**src/rtl/exec_pkg.sv**
```systemverilog
// Shared types and constants for the execute stage: ALU opcodes, FSM states,
// condition flags and the default multiplier iteration count.
package exec_pkg;

  typedef enum logic [2:0] {
    OP_ADD = 3'b000,
    OP_SUB = 3'b001,
    OP_AND = 3'b010,
    OP_OR  = 3'b011,
    OP_XOR = 3'b100,
    OP_SLL = 3'b101,
    OP_SRL = 3'b110,
    OP_MUL = 3'b111
  } alu_op_e;

  typedef enum logic {
    ST_IDLE = 1'b0,
    ST_BUSY = 1'b1
  } exec_state_e;

  typedef struct packed {
    logic n;
    logic z;
    logic c;
    logic v;
  } flags_t;

  localparam int MUL_CYCLES_DEFAULT = 32;

  function automatic flags_t make_flags(logic [31:0] r, logic c, logic v);
    flags_t f;
    f.n = r[31];
    f.z = (r == 32'd0);
    f.c = c;
    f.v = v;
    return f;
  endfunction

endpackage

```
**src/rtl/mul_iter.sv**
```systemverilog
// Iterative shift-add multiplier datapath; one partial product per step.
// product_o already includes the current step, so the last step's sum is usable directly.
module mul_iter (
  input  logic        clk,
  input  logic        start_i,
  input  logic        step_i,
  input  logic        last_i,
  input  logic [31:0] a_i,
  input  logic [31:0] b_i,
  output logic        done_o,
  output logic [31:0] product_o
);

  logic [31:0] acc_q, acc_d;
  logic [31:0] mcand_q, mcand_d;
  logic [31:0] mplier_q, mplier_d;
  logic [31:0] acc_step;

  assign acc_step  = acc_q + (mplier_q[0] ? mcand_q : 32'd0);
  assign product_o = acc_step;
  assign done_o    = step_i & last_i;

  always_comb begin
    acc_d    = acc_q;
    mcand_d  = mcand_q;
    mplier_d = mplier_q;
    if (start_i) begin
      acc_d    = 32'd0;
      mcand_d  = a_i;
      mplier_d = b_i;
    end else if (step_i) begin
      acc_d    = acc_step;
      mcand_d  = {mcand_q[30:0], 1'b0};
      mplier_d = {1'b0, mplier_q[31:1]};
    end
  end

  always_ff @(posedge clk) begin
    acc_q    <= acc_d;
    mcand_q  <= mcand_d;
    mplier_q <= mplier_d;
  end

endmodule

```
**src/rtl/exec_stage.sv**
```systemverilog
// Execute stage: single-cycle ALU plus a multi-cycle MUL that stalls upstream
// while the shift-add multiplier iterates; results and controls are registered.
module exec_stage
  import exec_pkg::*;
#(
  parameter int MUL_CYCLES = MUL_CYCLES_DEFAULT
) (
  input  logic        clk,
  input  logic        reset,
  input  logic [31:0] DATA1,
  input  logic [31:0] DATA2,
  input  logic [31:0] IMMEXTEND,
  input  logic [2:0]  ALUSIGNAL,
  input  logic        OPBSELECT,
  input  logic        WE,
  input  logic        SELECTMEM,
  input  logic        DATAINPUTS,
  input  logic        DATAINPUTON,
  input  logic        FLUSH,
  output logic [31:0] ALURESULT,
  output logic [31:0] WRITEDATA,
  output logic [3:0]  FLAGS,
  output logic        WE_M,
  output logic        SELECTMEM_M,
  output logic        DATAINPUTS_M,
  output logic        DATAINPUTON_M,
  output logic        STALL
);

  localparam int CNT_W = (MUL_CYCLES > 1) ? $clog2(MUL_CYCLES) : 1;
  localparam logic [CNT_W-1:0] CNT_LAST = CNT_W'(MUL_CYCLES - 1);

  function automatic logic add_ovf(logic signed [31:0] a, logic signed [31:0] b,
                                   logic signed [31:0] s);
    return (a[31] == b[31]) && (s[31] != a[31]);
  endfunction

  function automatic logic sub_ovf(logic signed [31:0] a, logic signed [31:0] b,
                                   logic signed [31:0] s);
    return (a[31] != b[31]) && (s[31] != a[31]);
  endfunction

  exec_state_e      state_q, state_d;
  logic [CNT_W-1:0] cnt_q, cnt_d;
  logic [31:0]      res_q, res_d;
  logic [31:0]      wdata_q, wdata_d;
  flags_t           flags_q, flags_d;
  logic [3:0]       ctrlm_q, ctrlm_d;
  logic [3:0]       ctrl_cap_q, ctrl_cap_d;
  logic [31:0]      wdata_cap_q, wdata_cap_d;

  alu_op_e     op;
  logic [31:0] op_b;
  logic [3:0]  ctrl_in;
  logic [31:0] alu_res;
  logic        alu_c, alu_v;
  logic [32:0] wide;
  logic        mul_start, mul_step, mul_last, mul_done;
  logic [31:0] mul_prod;

  assign op       = alu_op_e'(ALUSIGNAL);
  assign op_b     = OPBSELECT ? IMMEXTEND : DATA2;
  assign ctrl_in  = {WE, SELECTMEM, DATAINPUTS, DATAINPUTON};
  assign mul_last = (cnt_q == CNT_LAST);

  always_comb begin
    alu_res = 32'd0;
    alu_c   = 1'b0;
    alu_v   = 1'b0;
    wide    = 33'd0;
    case (op)
      OP_ADD: begin
        wide    = {1'b0, DATA1} + {1'b0, op_b};
        alu_res = wide[31:0];
        alu_c   = wide[32];
        alu_v   = add_ovf(DATA1, op_b, wide[31:0]);
      end
      OP_SUB: begin
        // Carry out of a + ~b + 1 is the no-borrow bit.
        wide    = {1'b0, DATA1} + {1'b0, ~op_b} + 33'd1;
        alu_res = wide[31:0];
        alu_c   = wide[32];
        alu_v   = sub_ovf(DATA1, op_b, wide[31:0]);
      end
      OP_AND:  alu_res = DATA1 & op_b;
      OP_OR:   alu_res = DATA1 | op_b;
      OP_XOR:  alu_res = DATA1 ^ op_b;
      OP_SLL:  alu_res = DATA1 << op_b[4:0];
      OP_SRL:  alu_res = DATA1 >> op_b[4:0];
      default: alu_res = 32'd0;
    endcase
  end

  always_comb begin
    state_d     = state_q;
    cnt_d       = cnt_q;
    res_d       = res_q;
    wdata_d     = wdata_q;
    flags_d     = flags_q;
    ctrlm_d     = ctrlm_q;
    ctrl_cap_d  = ctrl_cap_q;
    wdata_cap_d = wdata_cap_q;
    mul_start   = 1'b0;
    mul_step    = 1'b0;
    STALL       = 1'b0;
    if (state_q == ST_IDLE) begin
      if (FLUSH) begin
        res_d   = 32'd0;
        wdata_d = 32'd0;
        flags_d = '0;
        ctrlm_d = 4'd0;
      end else if (op == OP_MUL) begin
        STALL       = 1'b1;
        mul_start   = 1'b1;
        cnt_d       = '0;
        state_d     = ST_BUSY;
        ctrl_cap_d  = ctrl_in;
        wdata_cap_d = DATA2;
        ctrlm_d     = 4'd0;
      end else begin
        res_d   = alu_res;
        wdata_d = DATA2;
        flags_d = make_flags(alu_res, alu_c, alu_v);
        ctrlm_d = ctrl_in;
      end
    end else begin
      // FLUSH is deliberately ignored here: the in-flight MUL always completes.
      mul_step = 1'b1;
      STALL    = ~mul_last;
      ctrlm_d  = 4'd0;
      cnt_d    = cnt_q + CNT_W'(1);
      if (mul_done) begin
        res_d   = mul_prod;
        wdata_d = wdata_cap_q;
        flags_d = make_flags(mul_prod, 1'b0, 1'b0);
        ctrlm_d = ctrl_cap_q;
        cnt_d   = '0;
        state_d = ST_IDLE;
      end
    end
    if (reset) STALL = 1'b0;
  end

  mul_iter u_mul (
    .clk       (clk),
    .start_i   (mul_start),
    .step_i    (mul_step),
    .last_i    (mul_last),
    .a_i       (DATA1),
    .b_i       (op_b),
    .done_o    (mul_done),
    .product_o (mul_prod)
  );

  always_ff @(posedge clk) begin
    if (reset) begin
      state_q <= ST_IDLE;
      cnt_q   <= '0;
      res_q   <= 32'd0;
      wdata_q <= 32'd0;
      flags_q <= '0;
      ctrlm_q <= 4'd0;
    end else begin
      state_q <= state_d;
      cnt_q   <= cnt_d;
      res_q   <= res_d;
      wdata_q <= wdata_d;
      flags_q <= flags_d;
      ctrlm_q <= ctrlm_d;
    end
  end

  always_ff @(posedge clk) begin
    ctrl_cap_q  <= ctrl_cap_d;
    wdata_cap_q <= wdata_cap_d;
  end

  assign ALURESULT     = res_q;
  assign WRITEDATA     = wdata_q;
  assign FLAGS         = flags_q;
  assign WE_M          = ctrlm_q[3];
  assign SELECTMEM_M   = ctrlm_q[2];
  assign DATAINPUTS_M  = ctrlm_q[1];
  assign DATAINPUTON_M = ctrlm_q[0];

endmodule

```
**config.mk**
```make
export PLATFORM = ihp-sg13g2
export DESIGN_NAME = exec_stage
export DESIGN_NICKNAME = d
export VERILOG_FILES = /design/src/rtl/exec_pkg.sv /design/src/rtl/mul_iter.sv /design/src/rtl/exec_stage.sv
export SDC_FILE = /design/constraint.sdc
export NUM_CORES = 1
export LEC_CHECK = 0
export BUFFER_PORTS_ARGS = -buffer_cell sg13g2_buf_2
export CORE_MARGIN = 30
export CORE_UTILIZATION = 66
export CTS_CLUSTER_SIZE = 6
export DETAILED_ROUTE_END_ITERATION = 6
export HOLD_SLACK_MARGIN = 0.1
export PLACE_DENSITY = 0.85
export SYNTH_ARGS = -nofsm -noshare
export SYNTH_HDL_FRONTEND = slang
export SYNTH_HIERARCHICAL = 1
export SYNTH_SLANG_ARGS = --single-unit
```
**constraint.sdc**
```tcl
create_clock -name clk -period 5.58 [get_ports clk]
set_clock_uncertainty 0.2 [all_clocks]
set_input_delay 0.558 -clock clk [delete_from_list [all_inputs] [get_ports clk]]
set_output_delay 0.558 -clock clk [all_outputs]
set_load 0.02 [all_outputs]
```
==> results of run 1 <==
==> cells in the final DEF (no fill, tap or decap), drive strengths merged <==
cell type and instances:
a21o 49, a21oi 277, a221oi 121, a22oi 97, and2 121, and3 28
and4 3, buf 536, dfrbpq 209, dlygate4sd3 2, inv 134, mux2 157
mux4 9, nand2 346, nand2b 40, nand3 82, nand3b 13, nand4 36
nor2 323, nor2b 48, nor3 136, nor4 26, o21ai 353, or2 21
or3 14, or4 13, tiehi 209, xnor2 79, xor2 35
==> critical path: cells and delay by family <==
family	cells	cell delay (ps)
buf+inv	6	1060
simple gates	8	1380
compound gates	8	1390
mux	1	260
==> cell type report <==
| cell class | instances | area [um2] |
|---|---|---|
| Fill cell | 2825 | 15800 |
| Clock buffer | 49 | 2030 |
| Sequential cell | 209 | 10200 |
| Inverter | 133 | 786 |
| Timing Repair Buffer | 489 | 3890 |
| Multi-Input combinational cell | 2427 | 24700 |
| Tie cell | 209 | 1520 |
| Clock inverter | 1 | 5.44 |
==> synth_stat cells (all sizes together) <==
master / number
a21o: 49
a21oi: 277
a221oi: 121
a22oi: 97
and2: 121
and3: 28
and4: 3
buf: 359
dfrbpq: 209
inv: 133
mux2: 157
mux4: 9
nand2: 346
nand2b: 40
nand3: 82
nand3b: 13
nand4: 36
nor2: 323
nor2b: 48
nor3: 136
nor4: 26
o21ai: 353
or2: 21
or3: 14
or4: 13
tiehi: 2
xnor2: 79
xor2: 35
==> sequential cells by signal, summed over array words and instances (netlist names) <==
signal	flops
ALURESULT	32
WRITEDATA	32
u_mul/acc_q	32
u_mul/mcand_q	32
u_mul/mplier_q	32
wdata_cap_q	32
cnt_q	5
ctrl_cap_q	4
ctrlm_q	4
FLAGS	3
state_q	1
==> power by group through the flow <==
stage               Sequential [mW]  Combinational (mW)  Clock, mW
floorplan                      2.55                1.58          0
global placement               2.66                1.81          0
detailed placement             2.68                1.87          0
CTS                            2.67                1.90       1.69
global route                   2.70                2.11       1.75
finish                         2.68                1.96       1.70
==> metal layers <==
metal | GRT usage | vias up | part of all wire
Metal1 | - | 11600 | -
Metal2 | 0.390 | 11800 | 0.44
Metal3 | 0.220 | 2432 | 0.39
Metal4 | 0.0297 | 173 | 0.15
Metal5 | 0.00371 | - | 0.013
==> path summary, 6_finish.rpt <==
path / start / to / slack [ps]
worst max-delay path: OPBSELECT / FLAGS[2] / 900
worst min-delay path: ctrl_cap_q[3] / ctrlm_q[3] / 110
worst max register to register: u_mul/mplier_q[0] / FLAGS[2] / 910
worst min register to register: ctrl_cap_q[3] / ctrlm_q[3] / 110
==> timing repair <==
item	CTS	global route
hold endpoints to repair	2	0
hold buffers	2	0
setup endpoints to repair	0	0
==> kinds of logic after synthesis <==
family	count (synthesis)
AND/OR/NAND/NOR	1250
AO/OA/AOI/OAI	897
buffers and inverters	492
flip-flops	209
multiplexers	166
XOR/XNOR	114
other	2
==> through the flow <==
step	area, um2	cells	total power [mW]	hold WS [ps]
2_1_floorplan	40900	3337	4.13	77.3
3_3_place_gp	41100	3465	4.47	71.9
3_5_place_dp	41100	3465	4.55	74.8
4_1_cts	43200	3517	6.26	106
5_1_grt	43200	3517	6.57	121
6_report	43200	3517	6.34	111
==> flow_summary.json, run 1 <==
{
  "status": "complete, no violations",
  "wl_per_cell_um": 32.8,
  "clock-root-buffer": "buf_8",
  "holdPathStages": 2,
  "synth.distinct_cells": 43,
  "critical_path.slowest_cell": "a221oi_1",
  "clk_path_buf_depth": 3,
  "pwr-share-clk": 0.268,
  "core_area_um2": 59000,
  "yosys_warnings": 4,
  "fp.dieW_um": 304,
  "wl_metal3_um": 45400,
  "crit_required_ps": 5560,
  "rsz0062_at_grt": "false",
  "grt.total_usage": 0.156,
  "p_comb_frac": 0.310,
  "avgSynthCellArea_um2": 12.6,
  "io_buffers": 179,
  "dr_wl_metal4_um": 17400,
  "synth.area.top_cells": "dfrbpq_1 26%, o21ai_1 8.1%, mux2_1 7.2%",
  "antenna_cells": 0,
  "crit_fanout": 8,
  "netlist_area_um2": 39400,
  "vias": 26000,
  "pre_cts_slack_ps": 774,
  "switching_power_mw": 2.00,
  "final-max-slew-violation-count": 0,
  "crit_path_cell_trace": "buf_2 > buf_1 > buf_1 > buf_1 > buf_1 > mux2_1 > buf_1 > and2_1 > or2_1 > nand4_1 > nor2_1 > a221oi_1 > a21o_1 > a22oi_1 > nor4_1 > a21o_1 > o21ai_1 > a22oi_1 > a21o_1 > nand4_1 > nor4_2 > nand4_1 > o21ai_1",
  "cp-start-kind": "input pin",
  "path_clk_slew_ps": 20,
  "min-delay-path-class": "reg2reg",
  "yosys.area_share.simple": 0.270,
  "finalSetupViolations": 0,
  "die_h_um": 304,
  "crit_path_end_kind": "flip-flop",
  "internal_power_mw": 4.34,
  "period_needed_ps": 4680,
  "finalSetupTns_ps": 0,
  "io_pins": 180,
  "ys_ff_latch": 209,
  "viasPerCell": 7.39,
  "swShare": 0.316,
  "yosysTopAreaCell": "dfrbpq_1",
  "overflow": 0,
  "drtIter0Drc": 3231,
  "cts_tree": "built",
  "synth.area.mux_share": 0.0811,
  "start_util": 0.667,
  "pwr-share-seq": 0.422,
  "drive_above_1_share": 0.0796,
  "layout_setup_ws_ps": 895,
  "powerDensity_nw_per_um2": 147,
  "dr.pass1.iters": 5,
  "max_freq_ghz": 0.213,
  "tap_cells": 0,
  "grt_pass1_wl_um": 170000,
  "critical_path.most_common_cell": "buf_1",
  "synthCells": 3130,
  "arrival_ps": 4670,
  "grt_pass1_vias": 23400,
  "utilization": 0.732,
  "maxSlewHeadroom": 0.743,
  "hpwl_um": 93500,
  "yosysTopAreaCellShare": 0.260,
  "drc": 0,
  "synth_compound_area_frac": 0.235,
  "worstMarginPinSlew_ps": 644,
  "synthXorXnorAreaFrac": 0.0420,
  "final_hold_viol_count": 0,
  "die_area_um2": 92500,
  "drv_fanout": 0,
  "htree_levels": 3,
  "cts_setup_buffers": 0,
  "std_cell_rows": 64,
  "wl_um": 115000,
  "clk_latency_ps": 330,
  "globalplace.congestion": 0.761,
  "drtAntennaViolNets": 0,
  "post-route-period-util": 0.840,
  "nets": 3620,
  "numCtsBuffers": 44,
  "max_cap_violations": 0,
  "max_stage_delay_ps": 350,
  "synth_comb_area_leader": "simple AND/OR/NAND/NOR gates",
  "worst-setup-path-type": "in2reg",
  "r2r_cells": 25,
  "metal2_length_um": 50900,
  "leakagePower_nw": 1240,
  "postCtsResizedCells": 0,
  "yosysSeqAreaShare": 0.260,
  "grt_start_max_net_pins": 9,
  "cts.sinks": 209,
  "ir_drop_mv": 4.26,
  "antenna_found_initial": 0,
  "syn_to_final_growth_pct": 9.72
}
Note: power is estimated with default switching activity, not from simulation.
==> run 2: changes to the inputs <==
CORE_UTILIZATION = 63   (was 66)
PLACE_DENSITY = 0.81   (was 0.85)
clock period = 4.68 ns   (was 5.58 ns; I/O delays follow)
==> run 2 against run 1 <==
Effect of this change:
- critical path depth did not move
- first-iteration DRC count decreased by 9.6%
- clock power up 19%
- combinational power rose by 20%
- core utilization decreased by 3.5 points
- sequential share of layout area shrank 0.11 points
- sequential cell count stayed put
- global-route usage fell by 0.62 points
- hold slack improved by 3.0 ps
- highest routed layer unchanged
==> flow_summary.json, run 2 (same netlist as run 1, synthesis figures left out) <==
{
  "antenna_cells": 0,
  "path_depth": 23,
  "fillers": 3131,
  "htree_levels": 3,
  "tap_cells": 0,
  "final_hold_viol_count": 0,
  "layout_common_cells": "353 x o21ai_1, 343 x nand2_1, 318 x nor2_1",
  "place_area_um2": 41200,
  "grt.total_usage": 0.150,
  "drtIter0Drc": 2920,
  "io_pins": 180,
  "arrival_ps": 4260,
  "fin_cells": 3534,
  "cts.sinks": 209,
  "period_needed_ps": 4270,
  "start_util": 0.632,
  "finalSetupTns_ps": 0,
  "max_stage_delay_ps": 300,
  "core_area_um2": 62300,
  "powerDensity_nw_per_um2": 175,
  "wl_um": 116000,
  "leakagePower_nw": 1420,
  "worst-setup-path-type": "reg2reg",
  "syn_to_final_growth_pct": 10.2,
  "crit_path_cell_trace": "buf_1 > buf_1 > o21ai_1 > nor2_2 > a221oi_1 > or2_2 > a221oi_1 > nor3_2 > o21ai_1 > a221oi_1 > a21oi_2 > a221oi_1 > nor2b_2 > xnor2_1 > nand2_2 > xnor2_1 > nor4_1 > nand4_1 > nor4_1 > nand4_1 > o21ai_1 > nand2_1 > o21ai_1",
  "crit_path_end_kind": "flip-flop",
  "metal2_length_um": 51300,
  "max_freq_ghz": 0.234,
  "p_total_mw": 7.57,
  "design_area_um2": 43400,
  "dr.pass1.iters": 5,
  "viasPerCell": 7.31,
  "cts_tree": "built",
  "io_buffers": 179,
  "drive_above_1_share": 0.0809,
  "die_h_um": 310,
  "ir_drop_mv": 4.89,
  "drc": 0,
  "rsz0062_at_grt": "false",
  "cts_setup_buffers": 0,
  "grt_pass1_wl_um": 169000,
  "maxSlewHeadroom": 0.728,
  "finalSetupViolations": 0,
  "layout_setup_ws_ps": 407,
  "layout_commonest_cell": "o21ai_1",
  "hold_slack_ps": 114,
  "r2r_cells": 23,
  "die_area_um2": 96100,
  "cpLargestDelayFamily": "simple AND/OR/NAND/NOR gates",
  "utilization": 0.697,
  "dpl.cell_count": 3477,
  "wl_per_cell_um": 32.7,
  "max_cap_violations": 0,
  "path_clk_slew_ps": 30,
  "nets": 3637,
  "holdPathStages": 2,
  "cp-start-kind": "flip-flop",
  "post-route-period-util": 0.913,
  "final-max-slew-violation-count": 0,
  "drv_fanout": 0,
  "critical_path.slowest_cell": "a221oi_1",
  "min-delay-path-class": "reg2reg",
  "worstMarginPinSlew_ps": 683,
  "pre_cts_slack_ps": 301,
  "drtAntennaViolNets": 0,
  "status": "complete, no violations",
  "crit_fanout": 8,
  "overflow": 0,
  "vias": 25800,
  "clock-root-buffer": "buf_8",
  "grt_pass1_vias": 23400,
  "clk_latency_ps": 330,
  "fp.dieW_um": 310,
  "clk_path_buf_depth": 3,
  "wl_metal3_um": 45600,
  "grt_start_max_net_pins": 9,
  "hpwl_um": 95000,
  "antenna_found_initial": 0,
  "std_cell_rows": 66,
  "crit_required_ps": 4660,
  "globalplace.congestion": 0.688,
  "numCtsBuffers": 44,
  "worst-path-buf-inv": 2,
  "dr_wl_metal4_um": 17300
}
## run 2: worst reg2reg max path, stage delays in order, from the launching register on
cell and delay, ps:
dfrbpq_1 190, buf_1 160, buf_1 150, o21ai_1 70, nor2_2 80, a221oi_1 250
or2_2 170, a221oi_1 100, nor3_2 230, o21ai_1 160, a221oi_1 300, a21oi_2 170
a221oi_1 270, nor2b_2 180, xnor2_1 120, nand2_2 90, xnor2_1 190, nor4_1 220
nand4_1 150, nor4_1 190, nand4_1 210, o21ai_1 130, nand2_1 110, o21ai_1 50
## run 2: routing by layer
metal | GRT usage | vias to the layer above | part of all wire
Metal1 | - | 11700 | -
Metal2 | 0.370 | 11800 | 0.44
Metal3 | 0.214 | 2216 | 0.39
Metal4 | 0.0312 | 149 | 0.15
Metal5 | 0.00268 | - | 0.013
## run 2: layout make-up
class	instances	area, um2	share of cell area
multi-input combinational	2427	24700	0.570
sequential	209	10200	0.236
timing repair buffer	506	4090	0.0942
clock buffer	49	2030	0.0467
tie	209	1520	0.0350
inverter	133	786	0.0181
clock inverter	1	5.44	0.000125
## run 2: power by group
group | switching, mW | internal [mW]
clock | 0.641 | 1.38
combinational | 1.48 | 0.885
sequential | 0.271 | 2.92
total | 2.39 | 5.18
## run 2: timing repair
item                                    in CTS  in global routing
endpoints found under the hold margin        4                  2
endpoints found under the setup margin       0                  0
resized for setup                            0                  0
hold buffers                                 5                  2
## run 2: worst paths after layout
kind | from | end | slack (ps)
hold / removal | WRITEDATA[12] | WRITEDATA[12] | 110
setup reg to reg | u_mul/mplier_q[0] | FLAGS[2] | 410
setup / recovery | u_mul/mplier_q[0] | FLAGS[2] | 410
hold reg to reg | WRITEDATA[12] | WRITEDATA[12] | 110
==> run 3: changes to the inputs <==
--- a/config.mk
+++ b/config.mk
@@ -12,4 +12,5 @@
 export DETAILED_ROUTE_END_ITERATION = 6
 export HOLD_SLACK_MARGIN = 0.1
+export MAX_ROUTING_LAYER = Metal4
 export PLACE_DENSITY = 0.81
 export SYNTH_ARGS = -nofsm -noshare
==> constraint.sdc (replaced) <==
create_clock -name clk -period 4.68 [get_ports clk]
set_clock_uncertainty 0.2 [all_clocks]
set_input_delay 0.234 -clock clk [delete_from_list [all_inputs] [get_ports clk]]
set_output_delay 0.234 -clock clk [all_outputs]
set_load 0.02 [all_outputs]
==> run 3 against run 2 <==
Effect of this change:
- sequential power about the same
- sequential cell count unchanged
- global-route usage increased by 6.6 points
- via count increased by 1.0%
- first-iteration DRC count increased by 12%
- die area unchanged
- sequential share of layout area decreased by 0.46 points
- non-clock buffer count increased by 48
- clock-buffer cell count unchanged
- core utilization increased by 1.4 points
- cell count increased by 1.4%
- wire length increased by 3.4%
==> flow_summary.json, run 3 (same netlist as run 1, synthesis figures left out) <==
{
  "status": "complete, no violations",
  "cts.sinks": 209,
  "fillers": 3033,
  "ir_drop_mv": 3.68,
  "drive_above_1_share": 0.0787,
  "htree_levels": 3,
  "maxSlewHeadroom": 0.735,
  "cp-start-kind": "flip-flop",
  "r2r_start": "u_mul/mcand_q[9]",
  "holdPathEnd": "ALURESULT[4]",
  "std_cell_rows": 66,
  "hold_buffers": 65,
  "dr.pass1.iters": 5,
  "r2r_cells": 21,
  "drtAntennaViolNets": 0,
  "overflow": 0,
  "holdPathStages": 2,
  "die_area_um2": 96100,
  "vias": 26100,
  "grt.total_usage": 0.215,
  "timing.rr.end": "FLAGS[2]",
  "drv_fanout": 0,
  "max_freq_ghz": 0.234,
  "crit_fanout": 8,
  "antenna_cells": 0,
  "io_buffers": 179,
  "reg2reg_slack_ps": 410,
  "post-route-period-util": 0.912,
  "clk_path_buf_depth": 3,
  "clock-root-buffer": "buf_8",
  "arrival_ps": 4290,
  "hold_slack_ps": 115,
  "fp.dieW_um": 310,
  "crit_required_ps": 4700,
  "nets": 3685,
  "numCtsBuffers": 44,
  "seqCellArea_um2": 10200,
  "leakagePower_nw": 1390,
  "dpl.cell_count": 3467,
  "layout_common_cells": "353 x o21ai_1, 343 x nand2_1, 318 x nor2_1",
  "io_pins": 180,
  "hpwl_um": 95500,
  "wl_per_cell_um": 33.4,
  "multiInputGateArea_um2": 24700,
  "core_area_um2": 62300,
  "finalSetupTns_ps": 0,
  "hp-start": "ALURESULT[4]",
  "rsz0062_at_grt": "false",
  "postCtsResizedCells": 0,
  "cts_setup_buffers": 0,
  "cts_tree": "built",
  "grt_pass1_wl_um": 177000,
  "fin_cells": 3582,
  "drc": 0,
  "viasPerCell": 7.29,
  "tap_cells": 0,
  "antenna_found_initial": 0,
  "grt_start_max_net_pins": 9,
  "worst-setup-path-type": "reg2reg",
  "finalSetupViolations": 0,
  "start_util": 0.632,
  "path_clk_slew_ps": 30,
  "crit_path_end_kind": "flip-flop",
  "grt_pass1_vias": 23700,
  "layout_commonest_cell": "o21ai_1",
  "clk_latency_ps": 350,
  "wl_um": 120000,
  "globalplace.congestion": 0.856,
  "drtIter0Drc": 3283,
  "die_h_um": 310,
  "powerDensity_nw_per_um2": 173,
  "syn_to_final_growth_pct": 12.4,
  "min-delay-path-class": "reg2reg",
  "worstMarginPinSlew_ps": 665,
  "final-max-slew-violation-count": 0,
  "max_cap_violations": 0,
  "period_needed_ps": 4270,
  "final_hold_viol_count": 0
}
run 3: changes by cell type in the layout (fill, tap and decap cells not counted):
cell           before  now
buf_4               0    2
dlygate4sd3_1       7   65
buf_1             314  308
buf_8              10    9
buf_2             184  179
run 3: worst max-delay path by stage:
stage	startpoint	endpoint	slack [ps]	depth (start not counted)
after floorplan	DATA2[0]	FLAGS[2]	1410	26
after global placement	OPBSELECT	FLAGS[2]	440	24
after detailed placement	OPBSELECT	FLAGS[2]	270	24
after CTS	u_mul/mplier_q[0]	FLAGS[2]	440	24
after global routing	u_mul/mplier_q[0]	FLAGS[2]	30	24
final	u_mul/mcand_q[9]	FLAGS[2]	410	21
run 3: stage by stage:
stage	power [mW]	worst slack, ps	area [um2]	util
global placement	5.36	436	41100	0.661
detailed placement	5.45	266	41100	0.661
floorplan	4.93	1410	40900	-
global route	7.90	25.9	44200	0.710
finish	7.63	413	44200	0.710
CTS	7.51	442	44200	0.710
run 3: power breakdown:
part / switching [mW] / internal (mW)
registers: 0.266 / 2.92
logic: 1.50 / 0.908
clock network: 0.661 / 1.38
run 3: layout make-up:
class | count | area share
tie cells | 209 | 0.0343
flip-flops and latches | 209 | 0.231
multi-input cells | 2427 | 0.559
repair buffers | 554 | 0.112
clock inverters | 1 | 0.000123
clock buffers | 49 | 0.0458
inverters | 133 | 0.0178
run 3: worst max-delay path, stage by stage, from the launching register on:
cell      delay (ps)
dfrbpq_1         200
buf_1            190
o21ai_1          110
a221oi_1         220
nand2b_1         140
o21ai_1          220
a221oi_1         330
a221oi_1         190
or3_1            180
a221oi_1         280
a21o_1           230
or2_1            120
a21oi_1           60
a21o_1           150
xnor2_1          200
nor4_1           280
nand4_1          150
nor4_1           250
nand4_1          180
o21ai_1          130
nand2_1          120
o21ai_1           60
run 3: per-layer routing:
metal	up-vias	GRT usage	part of all wire	wire, um
Metal5	-	-	0	0
Metal4	0	0.0219	0.14	16500
Metal3	2213	0.225	0.41	48700
Metal2	12100	0.396	0.45	54400
Metal1	11700	-	-	-
